File: src/rtl/rgb_hue_sequencer.sv
// rgb_hue_sequencer: walks the three RGB PWM duty channels around a six-phase
// hue wheel (R->Y->G->C->B->M->R) and delivers each new duty triple over a
// valid/ready handshake, stalling the ramp while a triple is still pending.
// Optional feature macro: RATE_CFG_EN (adds the step_cfg run-time step length).
module rgb_hue_sequencer #(
    parameter int unsigned  PWM_INTERVAL = 1200,
    parameter int unsigned  STEP_CYCLES  = 1666,
    localparam int unsigned DW           = $clog2(PWM_INTERVAL + 1),
    localparam int unsigned SW           = $clog2(STEP_CYCLES + 1)
) (
    input  logic          clk,
    input  logic          rst_n,
    input  logic          start,
    input  logic          stop,
    input  logic          hold,
`ifdef RATE_CFG_EN
    input  logic [SW-1:0] step_cfg,
`endif
    output logic [DW-1:0] duty_r,
    output logic [DW-1:0] duty_g,
    output logic [DW-1:0] duty_b,
    output logic          duty_valid,
    input  logic          duty_ready,
    output logic [2:0]    phase,
    output logic          busy,
    output logic          cycle_done
);

    localparam logic [DW-1:0] Full     = DW'(PWM_INTERVAL);
    localparam logic [DW-1:0] RampLast = DW'(PWM_INTERVAL - 1);

    typedef enum logic [1:0] {StIdle, StRun, StHold} state_t;

    state_t        state_q;
    logic [DW-1:0] ramp_q;
    logic [SW-1:0] step_cnt_q;
    logic [SW-1:0] step_len;
    logic          step_term;
    logic          can_emit;

`ifdef RATE_CFG_EN
    logic [SW-1:0] step_len_q;
    logic [SW-1:0] cfg_len;

    // A configured length of zero behaves as a one-clock step.
    assign cfg_len  = (step_cfg == '0) ? SW'(1) : step_cfg;
    assign step_len = step_len_q;
`else
    assign step_len = SW'(STEP_CYCLES);
`endif

    assign step_term = (step_cnt_q == step_len - SW'(1));
    // A ramp step may only emit once the previous triple is gone or leaving.
    assign can_emit  = !duty_valid || duty_ready;
    assign busy      = (state_q != StIdle);

    // Hue wheel: {r, g, b} for a given phase and ramp position.
    function automatic logic [3*DW-1:0] duty_map(input logic [2:0] ph, input logic [DW-1:0] rp);
        logic [DW-1:0] up;
        logic [DW-1:0] dn;
        up = rp;
        dn = Full - rp;
        case (ph)
            3'd0:    duty_map = {Full, up, DW'(0)};
            3'd1:    duty_map = {dn, Full, DW'(0)};
            3'd2:    duty_map = {DW'(0), Full, up};
            3'd3:    duty_map = {DW'(0), dn, Full};
            3'd4:    duty_map = {up, DW'(0), Full};
            3'd5:    duty_map = {Full, DW'(0), dn};
            default: duty_map = '0;
        endcase
    endfunction

    // Sequencer FSM with registered duty, handshake and status outputs.
    always_ff @(posedge clk or negedge rst_n) begin
        if (!rst_n) begin
            state_q    <= StIdle;
            phase      <= 3'd0;
            ramp_q     <= '0;
            step_cnt_q <= '0;
            duty_r     <= '0;
            duty_g     <= '0;
            duty_b     <= '0;
            duty_valid <= 1'b0;
            cycle_done <= 1'b0;
`ifdef RATE_CFG_EN
            step_len_q <= SW'(STEP_CYCLES);
`endif
        end else begin
            cycle_done <= 1'b0;
            if (duty_valid && duty_ready) begin
                duty_valid <= 1'b0;
            end

            if (stop && state_q != StIdle) begin
                state_q    <= StIdle;
                phase      <= 3'd0;
                ramp_q     <= '0;
                step_cnt_q <= '0;
                {duty_r, duty_g, duty_b} <= '0;
                duty_valid <= 1'b1;
            end else if (start && !stop) begin
                state_q    <= StRun;
                phase      <= 3'd0;
                ramp_q     <= '0;
                step_cnt_q <= '0;
                {duty_r, duty_g, duty_b} <= duty_map(3'd0, '0);
                duty_valid <= 1'b1;
`ifdef RATE_CFG_EN
                step_len_q <= cfg_len;
`endif
            end else if (state_q != StIdle) begin
                state_q <= hold ? StHold : StRun;
                if (!hold) begin
                    if (!step_term) begin
                        step_cnt_q <= step_cnt_q + SW'(1);
                    end else if (can_emit) begin
                        // Terminal count with a free slot: advance the ramp and emit.
                        step_cnt_q <= '0;
                        duty_valid <= 1'b1;
                        if (ramp_q == RampLast) begin
                            ramp_q     <= '0;
                            phase      <= (phase == 3'd5) ? 3'd0 : phase + 3'd1;
                            cycle_done <= (phase == 3'd5);
                            {duty_r, duty_g, duty_b} <=
                                duty_map((phase == 3'd5) ? 3'd0 : phase + 3'd1, '0);
`ifdef RATE_CFG_EN
                            step_len_q <= cfg_len;
`endif
                        end else begin
                            ramp_q <= ramp_q + DW'(1);
                            {duty_r, duty_g, duty_b} <= duty_map(phase, ramp_q + DW'(1));
                        end
                    end
                end
            end
        end
    end

endmodule

File: config.mk
export PLATFORM = asap7
export DESIGN_NAME = rgb_hue_sequencer
export DESIGN_NICKNAME = d
export VERILOG_FILES = /design/src/rtl/rgb_hue_sequencer.sv
export SDC_FILE = /design/constraint.sdc
export NUM_CORES = 1
export LEC_CHECK = 0
export BUFFER_PORTS_ARGS = -buffer_cell BUFx2_ASAP7_75t_R
export CAP_MARGIN = 25
export CORE_MARGIN = 3
export CORE_UTILIZATION = 55
export CORNER = BC
export DETAILED_ROUTE_END_ITERATION = 10
export HOLD_SLACK_MARGIN = 8.0
export PLACE_DENSITY = 0.82
export SETUP_SLACK_MARGIN = 10.0
export SLEW_MARGIN = 0
export SYNTH_ARGS = -nofsm -noshare
export SYNTH_HDL_FRONTEND = slang
export SYNTH_SLANG_ARGS = --single-unit
File: constraint.sdc
# times in ps, capacitances in fF
create_clock -name clk -period 240 [get_ports clk]
set_input_delay 48 -clock clk [delete_from_list [all_inputs] [get_ports clk]]
set_output_delay 48 -clock clk [all_outputs]
set_load 2 [all_outputs]
==> results of run 1 <==
stage by stage:
| step | hold WS, ps | area, um^2 |
|---|---|---|
| 2_1_floorplan | 31.1 | 59.5 |
| 3_3_place_gp | 38.8 | 65.5 |
| 3_5_place_dp | 39.5 | 65.5 |
| 4_1_cts | 9.84 | 67.4 |
| 5_1_grt | 9.73 | 68.0 |
| 6_report | 12.7 | 68.0 |
area by class of cell:
class,instances,area [um^2]
Fill cell,501,30.2
Multi-Input combinational cell,268,28.7
Sequential cell,62,23.5
Timing Repair Buffer,84,6.79
Tie cell,62,2.71
Inverter,55,2.41
Tap cell,72,2.10
Clock buffer,13,1.53
Clock inverter,3,0.262
state kept, by name (all words and copies together) (netlist names):
| name | count |
|---|---|
| cycle_done | 1 |
| duty_b | 11 |
| duty_g | 11 |
| duty_r | 11 |
| duty_valid | 1 |
| phase | 3 |
| ramp_q | 11 |
| state_q | 2 |
| step_cnt_q | 11 |
repair_timing:
item | CTS | global route
resized for setup | 0 | 1
hold buffers | 1 | 1
endpoints found under the setup margin | 0 | 7
hold endpoints to repair | 2 | 1
setup buffers | 0 | 6
critical path, delay by kind of cell, from the launching register on:
| kind | cells | cell delay (ps) |
|---|---|---|
| XOR/XNOR | 1 | 27 |
| AO/OA/AOI/OAI | 2 | 41 |
| AND/OR/NAND/NOR | 3 | 63 |
| buffers and inverters | 1 | 24 |
| flip-flops | 1 | 56 |
power breakdown:
group	leakage, nW	internal [W]	switching [W]
sequential	6.30	0.000237	0.00000985
clock	1.42	0.000160	0.000153
combinational	30.5	0.0000362	0.0000643
total	38.3	0.000433	0.000227
routing by layer:
metal / up-vias / routed length [um] / track usage [%]
M1: 1687 / - / -
M2: 2457 / 444 / 14.3
M3: 433 / 674 / 12.1
M4: 44 / 218 / 2.46
M5: 0 / 23 / 0.918
M6: 0 / 0 / 0
M7: - / 0 / 0
how the worst min path moves through the flow:
stage | from | end | slack (ps) | cells past startpoint
floorplan | rst_n | cycle_done$_DFF_PN0_ | 31 | 0
global placement | duty_g[5]$_DFFE_PN0P_ | duty_g[5]$_DFFE_PN0P_ | 39 | 1
detailed placement | duty_g[4]$_DFFE_PN0P_ | duty_g[4]$_DFFE_PN0P_ | 39 | 1
CTS | hold | state_q[1]$_DFFE_PN0P_ | 10 | 2
global route | start | state_q[0]$_DFFE_PN0P_ | 10 | 2
finish | start | state_q[0]$_DFFE_PN0P_ | 13 | 2
logic make-up after synthesis:
kind of cell,Yosys count
AO/OA/AOI/OAI,142
other,1
XOR/XNOR,13
buffers and inverters,82
flip-flops,62
AND/OR/NAND/NOR,113
placed cells by master (no fill, tap or decap), types with 2 or more instances in the layout:
| cell type | instances |
|---|---|
| AND4x1 | 6 |
| NAND3x1 | 2 |
| INVx4 | 3 |
| OR5x1 | 5 |
| INVx1 | 55 |
| NAND2x1 | 10 |
| OAI22x1 | 3 |
| OR4x1 | 6 |
| BUFx6f | 2 |
| AO22x1 | 2 |
| BUFx2 | 55 |
| AOI211x1 | 3 |
| DFFASRHQNx1 | 62 |
| OA211x2 | 9 |
| AOI21x1 | 6 |
| AO21x1 | 49 |
| AND2x2 | 15 |
| BUFx3 | 36 |
| TIEHIx1 | 62 |
| OR2x2 | 12 |
| BUFx12 | 3 |
| OAI21x1 | 11 |
| XNOR2x2 | 11 |
| OA21x2 | 14 |
| AO32x1 | 39 |
| AO221x1 | 2 |
| OR3x1 | 10 |
| NOR2x1 | 13 |
| NOR3x1 | 5 |
| AND3x1 | 25 |
==> results.cfg, run 1 <==
[outcome]
status = finished, final reports clean

[power_and_ir_drop]
powerDensity_nw_per_um2 = 9710
finalPower_w = 0.000660
vdd_drop_max_uv = 3280
leakage_nw = 38.3

[yosys]
synthXorXnorAreaFrac_pct = 3.69
synth.area.top_cells = DFFASRHQNx1, AO32x1, AO21x1
netlist_instances = 413
synth_area_leader_cell = DFFASRHQNx1
synth_seq_cells = 62
synthArstFlopShare_pct = 100
synth_fa_ha_area_share_pct = 0
ys_types = 38
synth-compound-area-share_pct = 27.4
synth_top_area_share_pct = 41.3
synth_comb_area_leader = compound AO/OA/AOI/OAI gates
synthSimpleGateAreaFrac_pct = 19.4
syn_avg_cell_area_um2 = 0.138
syn-cell-area_um2 = 56.8
yosysSeqAreaShare_pct = 41.3
synth.most_common_cell = DFFASRHQNx1
ys_warn_count = 1
synth-main-ff-cell = DFFASRHQNx1
synth_common_cells = DFFASRHQNx1, INVx1, AO21x1

[global_route]
grt_max_degree = 46
grt_use_total_pct = 6.14
grt_pass1_wl_um = 2130
grt_pass1_vias = 4041
overflow = 0

[setup_path]
crit_path_end_kind = flop
worstSetupStartpointType = flop
r2r_cells = 7
crit_arrival_ps = 260
max_stage_delay_ps = 56
r2r_end = duty_b[7]$_DFFE_PN0P_
r2r_slack_ps = 13
reg2reg_from = ramp_q[3]$_DFFE_PN0P_
critPathRequiredTime_ps = 274
crit_chain = OR4x2 -> BUFx3 -> OA21x2 -> NOR2x1 -> XOR2x2 -> NAND2x1 -> AO221x1
worstPathMaxFanout = 13
crit_path_start = ramp_q[3]$_DFFE_PN0P_
crit_end = duty_b[7]$_DFFE_PN0P_
crit_type = reg -> reg
cpMaxStageDelayCell = DFFASRHQNx1

[sta]
clock.fmax_mhz = 4410
hold_viol_final = 0
min_period_ps = 227
post-route-period-util_pct = 94.4
relSlewSlack_pct = 74.6
tightest_slew_ps = 81.2
finalSetupTns_ps = 0
setup_slack_ps = 13.4
rsz0062_at_grt = yes
slew_violations = 0
finalSetupViolations = 0
clock_skew_ps = 5.08

[detailed_routing]
ant_nets = 0
drc = 0
routed_wl_um = 1360
dr.pass1.iters = 4
wl_per_cell_um = 2.20
vias_per_cell = 7.47
drt_iter0_markers = 97
via_count = 4621

[floorplan]
coreArea_um2 = 98.2
initial_core_util_pct = 57.9
io_pins = 45
fp.dieW_um = 16.2
dieArea_um2 = 261
die_h_um = 16.2
fp-row-count = 36

[job]
cap_violations = 0

[placed_design]
dp.cells = 595
place_ws_ps = 17.5
gp_congestion = 0.605
port_buffers = 44
dpl.hpwl_um = 1030

[final_layout]
antennaDiodeCount = 0
drive_gt1_share_pct = 30.9
area_growth_pct = 19.6
postLayoutCoreUtil_pct = 69.3
final_nets = 548
finalNonFillerCells = 619

[clocking]
htree_levels = 3
numCtsBuffers = 9
ctsLongestPathBuffers = 2
clk_latency_ps = 48
clk_pin_slew_ps = 28
cts_tree = built
cts.sinks = 62
cts-root-buf = BUFx2

[hold_path]
holdCritPathClass = in -> reg
Power figures use the tool's default switching activity.
==> run 2: changes to the inputs <==
--- a/config.mk
+++ b/config.mk
@@ -12,7 +12,7 @@
 export CORNER = BC
 export DETAILED_ROUTE_END_ITERATION = 10
 export HOLD_SLACK_MARGIN = 8.0
-export PLACE_DENSITY = 0.82
+export PLACE_DENSITY_LB_ADDON = 0.1
 export SETUP_SLACK_MARGIN = 10.0
 export SLEW_MARGIN = 0
 export SYNTH_ARGS = -nofsm -noshare
==> results.cfg, run 2 (synthesis gave the netlist of run 1 again) <==
[global_route]
top_usage_layer = M2
m2_usage_pct = 14.7
overflow = 0
grt_pass1_wl_um = 2120
grt_max_degree = 38
grt_pass1_vias = 4016
grt_use_total_pct = 6.20
m4_usage_pct = 1.65
m3_usage_pct = 12.1

[placed_design]
gp_congestion = 0.580
dpl.hpwl_um = 1040
dp.cells = 597
port_buffers = 44

[final_layout]
final_nets = 555
antennaDiodeCount = 0
layout_common_cells = DFFASRHQNx1, TIEHIx1, INVx1, BUFx2, AO21x1
drive_gt1_share_pct = 32.1
finalNonFillerCells = 626
postLayoutCoreUtil_pct = 69.8
n_fill_cell = 552
area_growth_pct = 20.4

[clocking]
cts.sinks = 62
numCtsBuffers = 9
clk_pin_slew_ps = 26
clk_latency_ps = 46
cts-root-buf = BUFx2
ctsLongestPathBuffers = 2
htree_levels = 3
cts_tree = built

[sta]
slew_violations = 0
finalSetupTns_ps = 0
hold_viol_final = 0
clock_skew_ps = 4.06
relSlewSlack_pct = 69.2
post-route-period-util_pct = 95.1
rsz0062_at_grt = yes
finalSetupViolations = 0
clock.fmax_mhz = 4380
tightest_slew_ps = 98.7
min_period_ps = 228
holdWs_ps = 9.54

[setup_path]
cpMaxStageDelayCell = DFFASRHQNx1
reg2reg_from = ramp_q[2]$_DFFE_PN0P_
crit_chain = OR5x1 -> OR3x1 -> XNOR2x2 -> AOI211x1 -> OA211x2 -> AOI22x1
crit_path_start = ramp_q[2]$_DFFE_PN0P_
critPathRequiredTime_ps = 271
crit_path_end_kind = flop
worstSetupStartpointType = flop
worstPathMaxFanout = 6
max_stage_delay_ps = 57
crit_type = reg -> reg
crit_arrival_ps = 260

[floorplan]
initial_core_util_pct = 57.9
coreArea_um2 = 98.2
fp.dieW_um = 16.2
fp-row-count = 36
die_h_um = 16.2
io_pins = 45
dieArea_um2 = 261

[power_and_ir_drop]
seq_power_share_pct = 39.1
switching_share_pct = 35.1
internal_power_w = 0.000407
clock_power_share_pct = 44.0
vdd_drop_max_uv = 4020
switchingPower_w = 0.000220
leakage_nw = 39.2
powerDensity_nw_per_um2 = 9150
combPwrFrac_pct = 16.9

[outcome]
status = finished, final reports clean

[detailed_routing]
drt_iter0_markers = 88
m4_length_um = 183
ant_nets = 0
m2_length_um = 483
routed_wl_um = 1380
drc = 0
dr.pass1.iters = 4
via_count = 4684
route.m3.wl_um = 669
vias_per_cell = 7.48
wl_per_cell_um = 2.21

[hold_path]
holdCritPathClass = in -> async

[job]
cap_violations = 0
-- run 2: path summary, 6_finish.rpt --
check	slack, ps	to	depth (start not counted)
min	10	ramp_q[3]$_DFFE_PN0P_	1
max	12	duty_r[10]$_DFFE_PN0P_	6
max in group asynchronous	163	duty_r[5]$_DFFE_PN0P_	2
min in group clk	13	state_q[1]$_DFFE_PN0P_	2
max reg2reg	12	duty_r[10]$_DFFE_PN0P_	6
min reg2reg	39	duty_g[5]$_DFFE_PN0P_	1
-- run 2: what timing repair did --
| action | 4_1_cts | 5_1_grt |
|---|---|---|
| pin swaps | 0 | 6 |
| setup buffers | 4 | 9 |
| hold buffers | 0 | 0 |
| endpoints found under the setup margin | 3 | 18 |
| resized for setup | 0 | 5 |
-- run 2: power groups by stage --
stage | Combinational, W | Clock, W | Sequential [W]
after floorplan | 0.0000749 | 0 | 0.000252
after global placement | 0.000102 | 0 | 0.000253
after detailed placement | 0.000103 | 0 | 0.000253
after CTS | 0.000104 | 0.000277 | 0.000245
after global routing | 0.000112 | 0.000291 | 0.000246
final | 0.000106 | 0.000276 | 0.000245
-- run 2: layout make-up --
cell class	count	area, um^2	share of cell area, %
tie cells	62	2.71	3.96
inverters	55	2.41	3.51
clock inverters	2	0.160	0.234
flip-flops and latches	62	23.5	34.3
repair buffers	91	7.44	10.9
well taps	72	2.10	3.07
clock buffers	14	1.39	2.02
multi-input cells	268	28.8	42.0
-- run 2: worst max-delay path, delay by kind of cell, from the launching register on --
| kind | cells | cell delay (ps) |
|---|---|---|
| flops | 1 | 57 |
| xor+xnor | 1 | 29 |
| compound gates | 3 | 57 |
| simple gates | 2 | 69 |
-- run 2: metal layers --
layer  vias up  share of wire (%)
M4          48                 13
M7           -                  0
M6           0               0.14
M3         403                 48
M2        2530                 35
M5           2                3.1
M1        1701                  -
-- run 2: metrics by stage --
stage          total power [W]  area, um^2  setup slack, ps
2_1_floorplan         0.000327        59.5             16.4
3_3_place_gp          0.000355        65.6             15.2
3_5_place_dp          0.000356        65.6             14.7
4_1_cts               0.000626        67.5             10.7
5_1_grt               0.000648        68.5             7.65
6_report              0.000626        68.5             11.6
